===== config.mk =====
export PLATFORM = asap7
export DESIGN_NAME = i2c_cmd_sequencer
export DESIGN_NICKNAME = d
export VERILOG_FILES = /design/src/rtl/i2c_cmd_sequencer.sv
export SDC_FILE = /design/constraint.sdc
export NUM_CORES = 1
export LEC_CHECK = 0
export BUFFER_PORTS_ARGS = -buffer_cell BUFx4_ASAP7_75t_R
export CAP_MARGIN = 20
export CORE_ASPECT_RATIO = 1.4
export CORE_UTILIZATION = 50
export CORNER = BC
export CTS_CLUSTER_DIAMETER = 30
export DETAILED_ROUTE_END_ITERATION = 10
export HOLD_SLACK_MARGIN = 15.0
export PLACE_DENSITY_LB_ADDON = 0.2
export SLEW_MARGIN = 20
export SYNTH_ARGS = -nofsm -noshare
export SYNTH_HDL_FRONTEND = slang
export SYNTH_SLANG_ARGS = --single-unit
export TNS_END_PERCENT = 10

===== constraint.sdc =====
# times in ps, capacitances in fF
create_clock -name clk -period 300 [get_ports clk]
set_input_delay 30 -clock clk [delete_from_list [all_inputs] [get_ports clk]]
set_output_delay 30 -clock clk [all_outputs]
set_load 1 [all_outputs]

===== src/rtl/i2c_cmd_sequencer.sv =====
// i2c_cmd_sequencer
// Command queue and transaction sequencer sitting directly in front of
// i2c_master. Host commands are buffered in a DEPTH-entry FIFO, issued to the
// master as one-cycle write_en/read_en strobes, tracked through the master's
// busy signal, retried on a non-zero status and timed out if the master hangs.
// Each command returns exactly one response.
//
// Ports:
//   clk, reset            clock and asynchronous active-low reset
//   cmd_valid/cmd_ready   host command handshake (push when both high)
//   cmd_rw, cmd_chip_addr, cmd_reg_addr, cmd_data
//                         command fields (1 = read, 0 = write)
//   flush                 drop every queued command (in-flight one still completes)
//   level, idle           FIFO occupancy, and FIFO empty with sequencer at rest
//   rsp_*                 one-cycle response pulse with rw, read data, error, retries
//   m_*                   address/data/strobes to the master, busy/status/data back
module i2c_cmd_sequencer #(
  parameter int DEPTH      = 8,
  parameter int MAX_RETRY  = 2,
  parameter int START_TO   = 16,
  parameter int DONE_TO    = 65535,
  parameter int GAP_CYCLES = 4
) (
  input  logic                     clk,
  input  logic                     reset,
  input  logic                     cmd_valid,
  output logic                     cmd_ready,
  input  logic                     cmd_rw,
  input  logic [6:0]               cmd_chip_addr,
  input  logic [7:0]               cmd_reg_addr,
  input  logic [15:0]              cmd_data,
  input  logic                     flush,
  output logic [$clog2(DEPTH):0]   level,
  output logic                     idle,
  output logic                     rsp_valid,
  output logic                     rsp_rw,
  output logic [15:0]              rsp_data,
  output logic                     rsp_err,
  output logic [1:0]               rsp_retries,
  output logic [6:0]               m_chip_addr,
  output logic [7:0]               m_reg_addr,
  output logic [15:0]              m_data_in,
  output logic                     m_write_en,
  output logic                     m_read_en,
  input  logic                     m_busy,
  input  logic [3:0]               m_status,
  input  logic [15:0]              m_data_out
);

  localparam int AW     = $clog2(DEPTH);
  localparam int LW     = AW + 1;
  localparam int TO_MAX = (START_TO > DONE_TO) ? START_TO : DONE_TO;
  localparam int CW     = $clog2(TO_MAX + 1);
  localparam int GW     = $clog2(GAP_CYCLES + 1);

  typedef enum logic [2:0] {
    S_IDLE      = 3'd0,
    S_ISSUE     = 3'd1,
    S_WAIT_BUSY = 3'd2,
    S_WAIT_DONE = 3'd3,
    S_RESP      = 3'd4,
    S_GAP       = 3'd5
  } state_t;

  // FIFO entry layout: {rw, chip_addr, reg_addr, data}
  logic [31:0]   mem_r [DEPTH];
  logic [AW-1:0] wr_ptr_r;
  logic [AW-1:0] rd_ptr_r;
  logic [LW-1:0] level_r;

  state_t        state_r;
  logic [CW-1:0] cnt_r;
  logic [GW-1:0] gap_r;
  logic [1:0]    retry_r;
  logic          retrying_r;
  logic          cur_rw_r;

  logic [6:0]    m_chip_addr_r;
  logic [7:0]    m_reg_addr_r;
  logic [15:0]   m_data_in_r;
  logic          m_write_en_r;
  logic          m_read_en_r;
  logic          rsp_valid_r;
  logic          rsp_rw_r;
  logic [15:0]   rsp_data_r;
  logic          rsp_err_r;
  logic [1:0]    rsp_retries_r;

  logic          cmd_ready_s;
  logic          push_s;
  logic          pop_s;
  logic [31:0]   head_s;

  // Ready comes from the registered level, so a same-cycle pop never frees a slot early.
  assign cmd_ready_s = (level_r != LW'(DEPTH));
  // A push coinciding with flush is dropped; no pop is taken while flushing.
  assign push_s      = cmd_valid & cmd_ready_s & ~flush;
  assign pop_s       = (state_r == S_IDLE) & (level_r != LW'(0)) & ~flush;
  assign head_s      = mem_r[rd_ptr_r];

  assign cmd_ready   = cmd_ready_s;
  assign level       = level_r;
  assign idle        = (level_r == LW'(0)) & (state_r == S_IDLE);
  assign m_chip_addr = m_chip_addr_r;
  assign m_reg_addr  = m_reg_addr_r;
  assign m_data_in   = m_data_in_r;
  assign m_write_en  = m_write_en_r;
  assign m_read_en   = m_read_en_r;
  assign rsp_valid   = rsp_valid_r;
  assign rsp_rw      = rsp_rw_r;
  assign rsp_data    = rsp_data_r;
  assign rsp_err     = rsp_err_r;
  assign rsp_retries = rsp_retries_r;

  // Command storage: written at the write pointer on every accepted push.
  always_ff @(posedge clk) begin
    if (push_s) begin
      mem_r[wr_ptr_r] <= {cmd_rw, cmd_chip_addr, cmd_reg_addr, cmd_data};
    end
  end

  // FIFO pointers and occupancy; flush empties by snapping the read pointer to the write pointer.
  always_ff @(posedge clk or negedge reset) begin
    if (!reset) begin
      wr_ptr_r <= AW'(0);
      rd_ptr_r <= AW'(0);
      level_r  <= LW'(0);
    end else if (flush) begin
      rd_ptr_r <= wr_ptr_r;
      level_r  <= LW'(0);
    end else begin
      if (push_s) begin
        wr_ptr_r <= wr_ptr_r + AW'(1);
      end
      if (pop_s) begin
        rd_ptr_r <= rd_ptr_r + AW'(1);
      end
      level_r <= level_r + LW'(push_s) - LW'(pop_s);
    end
  end

  // Sequencer FSM: strobes and responses are registered on entry to S_ISSUE / S_RESP.
  always_ff @(posedge clk or negedge reset) begin
    if (!reset) begin
      state_r       <= S_IDLE;
      cnt_r         <= CW'(0);
      gap_r         <= GW'(0);
      retry_r       <= 2'd0;
      retrying_r    <= 1'b0;
      cur_rw_r      <= 1'b0;
      m_chip_addr_r <= 7'd0;
      m_reg_addr_r  <= 8'd0;
      m_data_in_r   <= 16'd0;
      m_write_en_r  <= 1'b0;
      m_read_en_r   <= 1'b0;
      rsp_valid_r   <= 1'b0;
      rsp_rw_r      <= 1'b0;
      rsp_data_r    <= 16'd0;
      rsp_err_r     <= 1'b0;
      rsp_retries_r <= 2'd0;
    end else begin
      // Strobes and the response pulse are single-cycle by default.
      m_write_en_r <= 1'b0;
      m_read_en_r  <= 1'b0;
      rsp_valid_r  <= 1'b0;
      case (state_r)
        S_IDLE: begin
          if (pop_s) begin
            {cur_rw_r, m_chip_addr_r, m_reg_addr_r, m_data_in_r} <= head_s;
            retry_r      <= 2'd0;
            m_write_en_r <= ~head_s[31];
            m_read_en_r  <= head_s[31];
            state_r      <= S_ISSUE;
          end
        end
        S_ISSUE: begin
          cnt_r   <= CW'(0);
          state_r <= S_WAIT_BUSY;
        end
        S_WAIT_BUSY: begin
          if (m_busy) begin
            cnt_r   <= CW'(0);
            state_r <= S_WAIT_DONE;
          end else if (cnt_r == CW'(START_TO - 1)) begin
            // Master never started: report as error, never retried.
            rsp_valid_r   <= 1'b1;
            rsp_rw_r      <= cur_rw_r;
            rsp_err_r     <= 1'b1;
            rsp_data_r    <= 16'd0;
            rsp_retries_r <= retry_r;
            state_r       <= S_RESP;
          end else begin
            cnt_r <= cnt_r + CW'(1);
          end
        end
        S_WAIT_DONE: begin
          if (!m_busy) begin
            if ((m_status != 4'd0) && (retry_r < 2'(MAX_RETRY))) begin
              retry_r    <= retry_r + 2'd1;
              retrying_r <= 1'b1;
              gap_r      <= GW'(0);
              state_r    <= S_GAP;
            end else begin
              rsp_valid_r   <= 1'b1;
              rsp_rw_r      <= cur_rw_r;
              rsp_err_r     <= (m_status != 4'd0);
              rsp_data_r    <= (cur_rw_r && (m_status == 4'd0)) ? m_data_out : 16'd0;
              rsp_retries_r <= retry_r;
              state_r       <= S_RESP;
            end
          end else if (cnt_r == CW'(DONE_TO - 1)) begin
            // Master stuck busy: report as error, never retried.
            rsp_valid_r   <= 1'b1;
            rsp_rw_r      <= cur_rw_r;
            rsp_err_r     <= 1'b1;
            rsp_data_r    <= 16'd0;
            rsp_retries_r <= retry_r;
            state_r       <= S_RESP;
          end else begin
            cnt_r <= cnt_r + CW'(1);
          end
        end
        S_RESP: begin
          retrying_r <= 1'b0;
          gap_r      <= GW'(0);
          state_r    <= S_GAP;
        end
        S_GAP: begin
          if (gap_r == GW'(GAP_CYCLES - 1)) begin
            gap_r <= GW'(0);
            if (retrying_r) begin
              // Re-issue with the held address/data.
              retrying_r   <= 1'b0;
              m_write_en_r <= ~cur_rw_r;
              m_read_en_r  <= cur_rw_r;
              state_r      <= S_ISSUE;
            end else begin
              state_r <= S_IDLE;
            end
          end else begin
            gap_r <= gap_r + GW'(1);
          end
        end
        default: begin
          state_r <= S_IDLE;
        end
      endcase
    end
  end

endmodule

==> Word level (Yosys, flattened, before mapping) <==
Memories as Yosys holds them, arrays and structs flattened.
Cells that the tools add are included.
{ "totals": {"reg_bits": 90, "ram_bits": 256, "inputBits": 57, "wordCells": 147, "mem_count": 1} }
{ "op_classes": {"add_sub_neg": 7, "magnitude_cmp": 1, "eq_ne": 21, "muxes": 70, "bitwise_logic": 8, "reduce_logical": 20} }
{ "memory_table": {"columns": ["memory", "depth", "word_bits", "rd", "rd_clocked_by_memory_dff", "wr", "line_no", "rtl"], "rows": [
  ["mem_r", 8, 32, 1, 0, 1, "66", "logic [31:0] mem_r [DEPTH];"]
]} }
{ "ops": {"columns": ["cell", "count"], "rows": [
  ["$mux W16", 10],
  ["$pmux W16 S3", 1],
  ["$mux W3", 11],
  ["$pmux W16 S2", 1],
  ["$mux W1", 28],
  ["$pmux W3 S6", 1],
  ["$add A16 B1 Y16 const B", 1],
  ["$eq A16 B16 Y1 const B", 1],
  ["$eq A16 B4 Y1 const B", 1],
  ["$mux W2", 8],
  ["$ne A2 B2 Y1 const B", 8],
  ["$reduce_and A4 Y1", 4],
  ["$ne A3 B3 Y1 const B", 4],
  ["$pmux W1 S2", 5],
  ["$add A3 B1 Y3 const B", 3],
  ["$eq A3 B2 Y1 const B", 3],
  ["$pmux W3 S3", 1],
  ["$logic_not A4 Y1", 2],
  ["$pmux W2 S2", 2],
  ["$reduce_bool A4 Y1", 2],
  ["$eq A3 B3 Y1 const B", 2],
  ["$reduce_bool A2 Y1", 3],
  ["$reduce_bool A3 Y1", 2],
  ["$and A1 B1 Y1", 5],
  ["14 further kinds", 18]
]} }

==> Depth between registers and ports, before layout <==
Gate-level depths: netlist (run 1).
{ "logic_depth": {"word_depth": 6, "depth_mapped": 10, "ltp_nobuf": 9} }

==> Worst setup path before layout (run 1) <==
OpenSTA, ideal clock, no wires.
{ "synth_timing": {"path_kind": "register to register", "startpoint": "register level_r[0], in the netlist level[0]", "endpoint": "register level_r[2], in the netlist level[2]", "setup_ps": 14.6, "arrival_time_ps": 234.6, "path_slack_ps": 50.8, "path_stages_with_launch": 10, "path_cell_list": "DFFASRHQNx1 -> NAND3x2 -> OA211x2 -> BUFx2 -> NAND2x1 -> AO21x1 -> FAx1 -> XNOR2x2 -> XNOR2x2 -> AND2x2"} }
{ "synth_between": {"elab_chain_len": 6} }
{ "synth_lines": {"columns": ["element", "line_no", "rtl"], "rows": [
  ["from (decl)", "69", "logic [LW-1:0] level_r;"],
  ["from (signal assigned)", "138", "level_r <= level_r + LW'(push_s) - LW'(pop_s);"],
  ["$ne A4 B4 Y1", "95", "assign cmd_ready_s = (level_r != LW'(DEPTH));"],
  ["$and A1 B1 Y1 (2 in a row)", "97", "assign push_s = cmd_valid & cmd_ready_s & ~flush;"],
  ["$add A4 B1 Y4", "138", null],
  ["$sub A4 B1 Y4 (*)", "138", null],
  ["$mux W4 (*)", "128", "end else if (flush) begin"]
]} }
Mark *: on every way between the ends. The rest lies on a longest branch, timed or not.
A chain may end at the register's enable or synchronous reset.

==> Final worst setup path (run 1) <==
{ "layout_timing": {"startpoint": "register level_r[0], in the netlist level[0]", "endpoint": "memory mem_r[5][14]"} }
{ "layout_between": {"elab_chain_len": 5} }
{ "layout_lines": {"columns": ["element", "line_no", "rtl"], "rows": [
  ["$ne A4 B4 Y1", "95", null],
  ["$and A1 B1 Y1 (2 in a row)", "97", null],
  ["$mux W1", "117", "if (push_s) begin"],
  ["$mux W1 (implied by the code)", "118", "mem_r[wr_ptr_r] <= {cmd_rw, cmd_chip_addr, cmd_reg_addr, cmd_data};"],
  ["to (decl)", "66", null]
]} }
Every way passes these cells.

==> results.sh, run 1 <==
export IMPL_n_antenna_cell=0
export IMPL_cellPowerDensity_nw_per_um2=33080
export IMPL_yosys_warnings=1
export IMPL_ant_nets=0
export IMPL_path_buf_inv=2
export IMPL_cp_data_required_time_ps=360
export IMPL_reg2reg_from="level[0]"
export IMPL_rsz0062_at_grt="no"
export IMPL_synthAdderAreaFrac=0.0008763
export IMPL_syn_to_final_growth_pct=16.63
export IMPL_status="completed"
export IMPL_die_h_um=27.54
export IMPL_clkSinkCount=346
export IMPL_holdPathEnd="wr_ptr_r[2]"
export IMPL_cts_resized=0
export IMPL_path_delay_family="simple AND/OR/NAND/NOR gates"
export IMPL_final_max_slew_violation_count=0
export IMPL_vias=16059
export IMPL_io_pins=117
export IMPL_drt_pass1_iter_count=4
export IMPL_max_stage_delay_ps=62
export IMPL_coreArea_um2=461.9
export IMPL_ff2ff_path_depth=8
export IMPL_crit_path_top_delay_cell="DFFASRHQNx1"
export IMPL_final_period_utilization=0.8854
export IMPL_r2r_setup_slack_ps=34
export IMPL_post_dp_cell_area_um2=249.0
export IMPL_leakage_nw=155.2
export IMPL_cp_cell_sequence="NAND3x2 -> OA211x2 -> AND2x4 -> AND3x2 -> BUFx6f -> NOR2x1 -> AO21x1 -> BUFx2"
export IMPL_grt_start_max_net_pins=66
export IMPL_grt_pass1_vias=14743
export IMPL_drtIter0Drc=391
export IMPL_numPortBuffers=116
export IMPL_ys_flop_type="DFFHQNx1"
export IMPL_worst_pin_slew_ps=135.6
export IMPL_async_reset_ff_frac=0.2601
export IMPL_holdCritPathClass="in -> reg"
export IMPL_maxClockFrequency_mhz=3765
export IMPL_arrival_ps=326
export IMPL_final_setup_skew_ps=6.518
export IMPL_final_util=0.5882
export IMPL_mostFrequentLayoutCell="AO21x1"
export IMPL_startpoint_type="register"
export IMPL_postSynthCellCount=1788
export IMPL_hpwl_mm=2.867
export IMPL_min_period_ps=265.6
export IMPL_fin_nets=2197
export IMPL_routedWlPerCell_um=1.952
export IMPL_cts_root_buf="BUFx8"
export IMPL_finalWirelength_mm=4.565
export IMPL_end_kind="register"
export IMPL_cts_clk_slew_worst_paths_ps=15
export IMPL_grt_pass1_wl_mm=7.291
export IMPL_drive_gt1_frac=0.2841
export IMPL_drv_cap=0
export IMPL_route_detailed_drc=0
export IMPL_vias_per_cell=6.866
export IMPL_synth_comb_area_leader="simple AND/OR/NAND/NOR gates"
export IMPL_clock_latency_ps=68
export IMPL_synth_area_um2=232.9
export IMPL_synth_area_leaders="DFFHQNx1 32%, DFFASRHQNx1 15%, AO21x1 12%"
export IMPL_critPathMaxFanout=22
export IMPL_holdPathStages=4
export IMPL_rows=94
export IMPL_yosysTopAreaCellShare=0.3205
export IMPL_finalPower_w=0.008985
export IMPL_synth_xor_area_share=0.005508
export IMPL_cts_max_level=1
export IMPL_max_clock_path_buffers=3
export IMPL_grt_ovfl_total=0
export IMPL_synth_cell_type_count=42
export IMPL_design_area_um2=271.7
export IMPL_routabilityCongestion=0.5521
export IMPL_die_width_um=20.24
export IMPL_cts_buffers=18
export IMPL_yosys_area_top_type="DFFHQNx1"
export IMPL_grtUsageTotal=0.09768
export IMPL_cts_setup_buffers=0
export IMPL_cts_tree="built"
export IMPL_synth_compound_area_frac=0.2178
export IMPL_finalSetupViolations=0
export IMPL_max_vdd_ir_drop_mv=11.27
export IMPL_ys_seq_area_frac=0.4670
export IMPL_initial_core_util=0.5043
export IMPL_synth_seq_cells=346
export IMPL_crit_type="reg -> reg"
export IMPL_slew_headroom=0.5762
export IMPL_hold_viol=0
export IMPL_yosys_area_share_simple=0.2240
export IMPL_r2r_end="mem_r[5][14]"
export IMPL_hold_start="flush"
export IMPL_final_setup_tns_ps=0
export IMPL_dieArea_um2=557.4
export IMPL_hold_slack_ps=19.32
export IMPL_layout_common_cells="311 x AO21x1, 259 x NOR2x1, 256 x DFFHQNx1"
export IMPL_syn_area_per_cell_um2=0.1303
## logic make-up after synthesis
group / count (synthesis)
AND/OR/NAND/NOR: 584
flip-flops: 346
XOR/XNOR: 8
AO/OA/AOI/OAI: 506
other: 1
adder cells (fa/ha/maj): 1
buffers and inverters: 342
## through the flow
| step | worst slack [ps] | instances |
|---|---|---|
| after floorplan | 50.76 | 1877 |
| after global placement | 50.06 | 2101 |
| after detailed placement | 46.38 | 2101 |
| after CTS | 35.50 | 2336 |
| after global routing | 26.28 | 2339 |
| final | 34.37 | 2339 |
## synth_stat cells, types with 2 or more instances
cell / number
AND2x2: 9
AND3x1: 44
AND4x1: 15
AND5x1: 3
AO21x1: 311
AO22x1: 8
AO22x2: 10
AO31x2: 3
AOI21x1: 6
BUFx2: 82
BUFx3: 30
BUFx6f: 10
DFFASRHQNx1: 90
DFFHQNx1: 256
INVx1: 217
INVx2: 2
NAND2x1: 143
NAND2x2: 2
NOR2x1: 259
NOR2x2: 2
OA211x2: 138
OA21x2: 15
OAI21x1: 8
OR2x2: 13
OR3x1: 80
OR4x1: 9
XNOR2x2: 8
## worst register-to-register path, stage by stage (launching register included)
cell and delay (ps):
DFFASRHQNx1 62, NAND3x2 27, OA211x2 34, AND2x4 22, AND3x2 36, BUFx6f 27, NOR2x1 21, AO21x1 17
BUFx2 13
## layout make-up
type	count	area (µm²)
Clock buffer	28	6.707
Clock inverter	4	0.4228
Fill cell	2386	190.2
Inverter	220	9.681
Multi-Input combinational cell	1099	104.5
Sequential cell	346	108.8
Tap cell	188	5.482
Tie cell	90	3.937
Timing Repair Buffer	364	32.19
## what timing repair did
item / CTS / global route
setup endpoints to repair: 0 / 0
endpoints found under the hold margin: 352 / 3
hold buffers: 203 / 1
## sequential cells by signal, summed over array words and instances (netlist names), 2 cells and up
register     count
cnt_r           16
gap_r            3
level            4
m_chip_addr      7
m_data_in       16
m_reg_addr       8
mem_r          256
rd_ptr_r         3
retry_r          2
rsp_data        16
rsp_retries      2
state_r          3
wr_ptr_r         3
## power by group
part           switching (W)  internal, W  leakage (nW)  total, W
Combinational        0.00174      0.00224          99.7   0.00398
Clock               0.000605     0.000621          6.83   0.00123
Sequential          0.000646      0.00313          48.7   0.00378
## worst max-delay path by stage
| stage | startpoint | to | depth (start not counted) |
|---|---|---|---|
| finish | level[0] | mem_r[5][14] | 8 |
| global route | level[0] | mem_r[1][2] | 8 |
| CTS | level[0] | mem_r[1][2] | 8 |
| detailed placement | level[0] | mem_r[1][16] | 6 |
| global placement | level[0] | mem_r[1][16] | 6 |
| floorplan | level[0] | level[2] | 9 |
## routing by layer
metal	vias up	part of all wire	global-route usage	wire, µm
M3	685	0.52	0.2163	2362
M2	8809	0.39	0.2272	1798
M6	0	0	0	0
M5	0	0.013	0.01338	61
M7	-	0	0	0
M1	6500	-	-	-
M4	65	0.075	0.01491	342
Note: power is estimated with default switching activity, not from simulation.
==> run 2, diff against run 1 <==
CORE_ASPECT_RATIO = not set   (was 1.4)
==> run 2 against run 1 <==
Effect of this change:
- wire length up 0.90%
- clock power about the same
- first-iteration DRC count up 9.5%
- non-clock buffer count down 7
- design area down 0.30%
- sequential share of layout area up 0.12 points
- fmax down 0.53%
- largest cell class unchanged
==> results.sh, run 2 (synthesis results as in run 1) <==
export IMPL_vias_per_cell=7.021
export IMPL_arrival_ps=327
export IMPL_cts_tree="built"
export IMPL_design_area_um2=270.9
export IMPL_io_pins=117
export IMPL_cp_data_required_time_ps=360
export IMPL_min_period_ps=267.1
export IMPL_cts_resized=0
export IMPL_routabilityCongestion=0.5500
export IMPL_dp_cells=2070
export IMPL_cts_buffers=19
export IMPL_initial_core_util=0.5068
export IMPL_post_dp_cell_area_um2=249.0
export IMPL_route_detailed_drc=0
export IMPL_dieArea_um2=556.2
export IMPL_cts_max_level=1
export IMPL_clock_latency_ps=68
export IMPL_drv_cap=0
export IMPL_cts_setup_buffers=0
export IMPL_cts_clk_slew_worst_paths_ps=14
export IMPL_largest_reg_flops=256
export IMPL_vias=16169
export IMPL_mostFrequentLayoutCell="AO21x1"
export IMPL_numPortBuffers=116
export IMPL_status="completed"
export IMPL_final_period_utilization=0.8902
export IMPL_rows=79
export IMPL_fin_nets=2191
export IMPL_leakage_nw=155.8
export IMPL_max_vdd_ir_drop_mv=12.53
export IMPL_coreArea_um2=459.6
export IMPL_holdCritPathClass="in -> reg"
export IMPL_worst_pin_slew_ps=142.2
export IMPL_maxClockFrequency_mhz=3745
export IMPL_syn_to_final_growth_pct=16.28
export IMPL_crit_type="reg -> reg"
export IMPL_grt_pass1_wl_mm=7.313
export IMPL_cellPowerDensity_nw_per_um2=33330
export IMPL_cts_root_buf="BUFx8"
export IMPL_critPathMaxFanout=32
export IMPL_die_width_um=23.58
export IMPL_ant_nets=0
export IMPL_grt_ovfl_total=0
export IMPL_max_clock_path_buffers=3
export IMPL_routedWlPerCell_um=2.000
export IMPL_hpwl_mm=2.824
export IMPL_path_delay_family="simple AND/OR/NAND/NOR gates"
export IMPL_finalWirelength_mm=4.606
export IMPL_clkSinkCount=346
export IMPL_path_buf_inv=2
export IMPL_layout_common_cells="311 x AO21x1, 259 x NOR2x1, 256 x DFFHQNx1"
export IMPL_drive_gt1_frac=0.2821
export IMPL_final_setup_tns_ps=0
export IMPL_startpoint_type="register"
export IMPL_top_register="mem_r"
export IMPL_hold_slack_ps=18.67
export IMPL_holdBufCountCts=199
export IMPL_drtIter0Drc=428
export IMPL_grtUsageTotal=0.09772
export IMPL_fillerInstances=2357
export IMPL_end_kind="register"
export IMPL_crit_path_top_delay_cell="DFFASRHQNx1"
export IMPL_cp_cell_sequence="NAND3x2 -> OAI21x1 -> OR4x2 -> NOR2x2 -> BUFx6f -> NOR2x1 -> AO21x1 -> BUFx2"
export IMPL_grt_start_max_net_pins=59
export IMPL_grt_pass1_vias=14573
export IMPL_max_stage_delay_ps=62
export IMPL_drt_pass1_iter_count=5
export IMPL_n_antenna_cell=0
export IMPL_ff_latch_area_um2=108.8
export IMPL_hold_viol=0
export IMPL_die_h_um=23.58
export IMPL_rsz0062_at_grt="no"
export IMPL_final_max_slew_violation_count=0
export IMPL_finalSetupViolations=0
export IMPL_multi_input_area_um2=104.5
export IMPL_slew_headroom=0.5557
export IMPL_layout_cells_non_filler=2303
export IMPL_final_setup_skew_ps=6.733
-- run 2: changes by cell type in the layout (fill, tap and decap cells not counted), sizes merged --
| cell | change |
|---|---|
| BUF | -8 |
| INV | +2 |
-- run 2: layout make-up --
type,instances,share of cell area
clock inverters,6,0.001830
multi-input cells,1099,0.3857
repair buffers,357,0.1185
inverters,220,0.03574
flip-flops and latches,346,0.4016
well taps,158,0.01701
tie cells,90,0.01453
clock buffers,27,0.02508
-- run 2: metrics by stage --
stage | worst slack, ps | util | total power [W]
floorplan | 50.76 | - | 0.007157
global placement | 49.47 | 0.5418 | 0.007646
detailed placement | 46.71 | 0.5418 | 0.007681
CTS | 38.74 | 0.5892 | 0.009045
global route | 26.98 | 0.5894 | 0.009332
finish | 32.95 | 0.5894 | 0.009028
-- run 2: final timing paths --
kind	slack (ps)	start	end	cells past startpoint
worst min-delay path	19	cmd_data[3]	mem_r[6][3]	4
max in group asynchronous	190	reset	rsp_data[4]	6
min in group asynchronous	26	reset	m_write_en	5
worst max register to register	33	level[0]	mem_r[3][18]	8
worst min register to register	44	cnt_r[14]	cnt_r[14]	1
worst max-delay path	33	level[0]	mem_r[3][18]	8
-- run 2: worst reg2reg max path: stages (launching register included) --
cell         delay [ps]
DFFASRHQNx1          62
NAND3x2              27
OAI21x1              19
OR4x2                44
NOR2x2               22
BUFx6f               27
NOR2x1               31
AO21x1               17
BUFx2                13
-- run 2: routing by layer --
layer,track usage,wire length (µm),share of wire,vias up
M1,-,-,-,6488
M2,0.2471,1924,0.42,8899
M3,0.2015,2237,0.49,707
M4,0.01172,359,0.078,75
M5,0.01531,85,0.018,0
M6,0,0,0,0
M7,0,0,0,-
-- run 2: report_power, final --
group          switching, W  total, W  internal (W)
Clock              0.000605   0.00124      0.000639
Sequential         0.000658   0.00379       0.00314
Combinational       0.00172   0.00399       0.00227
Total               0.00298   0.00903       0.00605
==> run 3, diff against run 2 <==
CORE_UTILIZATION = 60   (was 50)
==> run 3 against run 2 <==
Effect of this change:
- non-clock buffer count increased by 5
- clock skew shrank 1.9 ps
- largest cell class unchanged
- count of clock-buffer cells in the layout increased by 42
- cell count is 1.3% higher
- design area up 0.55%
- global-route usage rose by 1.8 points
- worst setup slack got worse by 6.0 ps
- register-to-register slack worse by 6 ps
- worst hold slack improved by 1.4 ps
- combinational power is essentially flat
- sequential share of layout area is 0.22 points lower
==> results.sh, run 3 (synthesis results as in run 1) <==
export IMPL_maxClockFrequency_mhz=3663
export IMPL_pre_cts_ws_ps=45.04
export IMPL_fin_nets=2217
export IMPL_syn_to_final_growth_pct=16.92
export IMPL_leakage_nw=155.7
export IMPL_finalWirelength_mm=4.573
export IMPL_layout_cells_non_filler=2333
export IMPL_routedWlPerCell_um=1.960
export IMPL_numPortBuffers=116
export IMPL_end_kind="register"
export IMPL_drtIter0Drc=377
export IMPL_drive_gt1_frac=0.2956
export IMPL_cts_root_buf="BUFx4"
export IMPL_rows=72
export IMPL_cp_data_required_time_ps=367
export IMPL_cellInternalPower_w=0.006144
export IMPL_sw_frac_of_total=0.3285
export IMPL_grtUsageTotal=0.1155
export IMPL_ant_nets=0
export IMPL_coreArea_um2=382.1
export IMPL_multi_input_area_um2=104.5
export IMPL_top_register="mem_r"
export IMPL_fillerInstances=1900
export IMPL_final_setup_tns_ps=0
export IMPL_slew_headroom=0.5970
export IMPL_cellPowerDensity_nw_per_um2=33600
export IMPL_vias=16578
export IMPL_final_period_utilization=0.9100
export IMPL_drv_cap=0
export IMPL_n_antenna_cell=0
export IMPL_grt_start_max_net_pins=82
export IMPL_hold_slack_ps=20.11
export IMPL_dp_cells=2053
export IMPL_path_delay_family="simple AND/OR/NAND/NOR gates"
export IMPL_p_comb_frac=0.437
export IMPL_finalPower_w=0.009150
export IMPL_initial_core_util=0.6096
export IMPL_cts_max_level=2
export IMPL_p_seq_frac=0.414
export IMPL_max_clock_path_buffers=3
export IMPL_cts_tree="built"
export IMPL_routabilityCongestion=0.5450
export IMPL_p_switching_w=0.003006
export IMPL_finalSetupViolations=0
export IMPL_grt_ovfl_total=0
export IMPL_ff_latch_area_um2=108.8
export IMPL_cp_cell_sequence="NAND3x2 -> OA211x2 -> AND2x4 -> AND3x2 -> BUFx6f -> NOR2x1 -> AO21x1 -> BUFx2"
export IMPL_rsz0062_at_grt="no"
export IMPL_die_width_um=21.70
export IMPL_clkSinkCount=346
export IMPL_cts_setup_buffers=0
export IMPL_max_vdd_ir_drop_mv=9.262
export IMPL_status="completed"
export IMPL_route_detailed_drc=0
export IMPL_cts_clk_slew_worst_paths_ps=12
export IMPL_die_h_um=21.70
export IMPL_hpwl_mm=2.693
export IMPL_vias_per_cell=7.106
export IMPL_largest_reg_flops=256
export IMPL_hold_viol=0
export IMPL_worst_pin_slew_ps=129.0
export IMPL_grt_pass1_wl_mm=7.291
export IMPL_grt_pass1_vias=14937
export IMPL_layout_common_cells="311 x AO21x1, 259 x NOR2x1, 256 x DFFHQNx1"
export IMPL_mostFrequentLayoutCell="AO21x1"
export IMPL_holdCritPathClass="in -> reg"
export IMPL_drt_pass1_iter_count=4
export IMPL_startpoint_type="register"
export IMPL_io_pins=117
export IMPL_path_buf_inv=2
export IMPL_power_share_clock=0.150
export IMPL_final_setup_skew_ps=4.860
export IMPL_clock_latency_ps=74
export IMPL_arrival_ps=340
export IMPL_critPathMaxFanout=27
export IMPL_dieArea_um2=471.0
export IMPL_cts_buffers=40
export IMPL_crit_path_top_delay_cell="DFFASRHQNx1"
export IMPL_setup_ws_ps=26.99
export IMPL_min_period_ps=273.0
export IMPL_final_max_slew_violation_count=0
export IMPL_max_stage_delay_ps=61
export IMPL_crit_type="reg -> reg"
run 3: changes by cell type in the layout (fill, tap and decap cells not counted), moves of 3 or more:
cell	delta
BUFx4f	+8
BUFx3	+3
BUFx16f	-16
BUFx4	+4
BUFx2	+20
BUFx8	+34
run 3: path summary, 6_finish.rpt:
check | startpoint | endpoint | slack [ps] | cells after the start
min | cmd_reg_addr[3] | mem_r[7][19] | 20 | 5
min in group asynchronous | reset | m_data_in[10] | 26 | 6
max in group asynchronous | reset | m_reg_addr[3] | 235 | 6
max reg2reg | level[0] | mem_r[1][9] | 27 | 8
min reg2reg | cnt_r[14] | cnt_r[14] | 43 | 1
max | level[0] | mem_r[1][9] | 27 | 8
run 3: repair_timing:
item	CTS	global route
hold buffers	208	0
hold endpoints to repair	378	0
endpoints found under the setup margin	0	0
run 3: stage by stage:
step / cell area, µm² / util
global route: 272.3 / 0.7127
detailed placement: 247.5 / 0.6477
finish: 272.3 / 0.7127
CTS: 272.3 / 0.7127
floorplan: 236.8 / -
global placement: 247.5 / 0.6477
run 3: routing by layer:
| metal | GRT usage | wire length, µm |
|---|---|---|
| M3 | 0.2376 | 2264 |
| M6 | 0 | 0 |
| M2 | 0.2808 | 1776 |
| M5 | 0.02488 | 111 |
| M4 | 0.01996 | 421 |
| M7 | 0 | 0 |
run 3: power by group through the flow:
stage | clock network, W | registers, W | logic, W
3_5_place_dp | 0 | 0.00383 | 0.00381
5_1_grt | 0.00144 | 0.00383 | 0.00418
3_3_place_gp | 0 | 0.00382 | 0.00377
2_1_floorplan | 0 | 0.00376 | 0.00339
4_1_cts | 0.00138 | 0.00379 | 0.00398
6_report | 0.00137 | 0.00378 | 0.00400
run 3: cell type report:
class / count / area share
sequential: 346 / 0.3994
multi-input combinational: 1099 / 0.3836
timing repair buffer: 362 / 0.1164
inverter: 220 / 0.03555
clock buffer: 69 / 0.03464
tap: 144 / 0.01542
tie: 90 / 0.01445
clock inverter: 3 / 0.0005354
run 3: worst register-to-register path, delay by kind of cell (launching register included):
family	cells	stage delay, ps
and+or+nand+nor	4	113
buffers and inverters	2	42
DFF	1	61
AOI/OAI and AO/OA	2	51
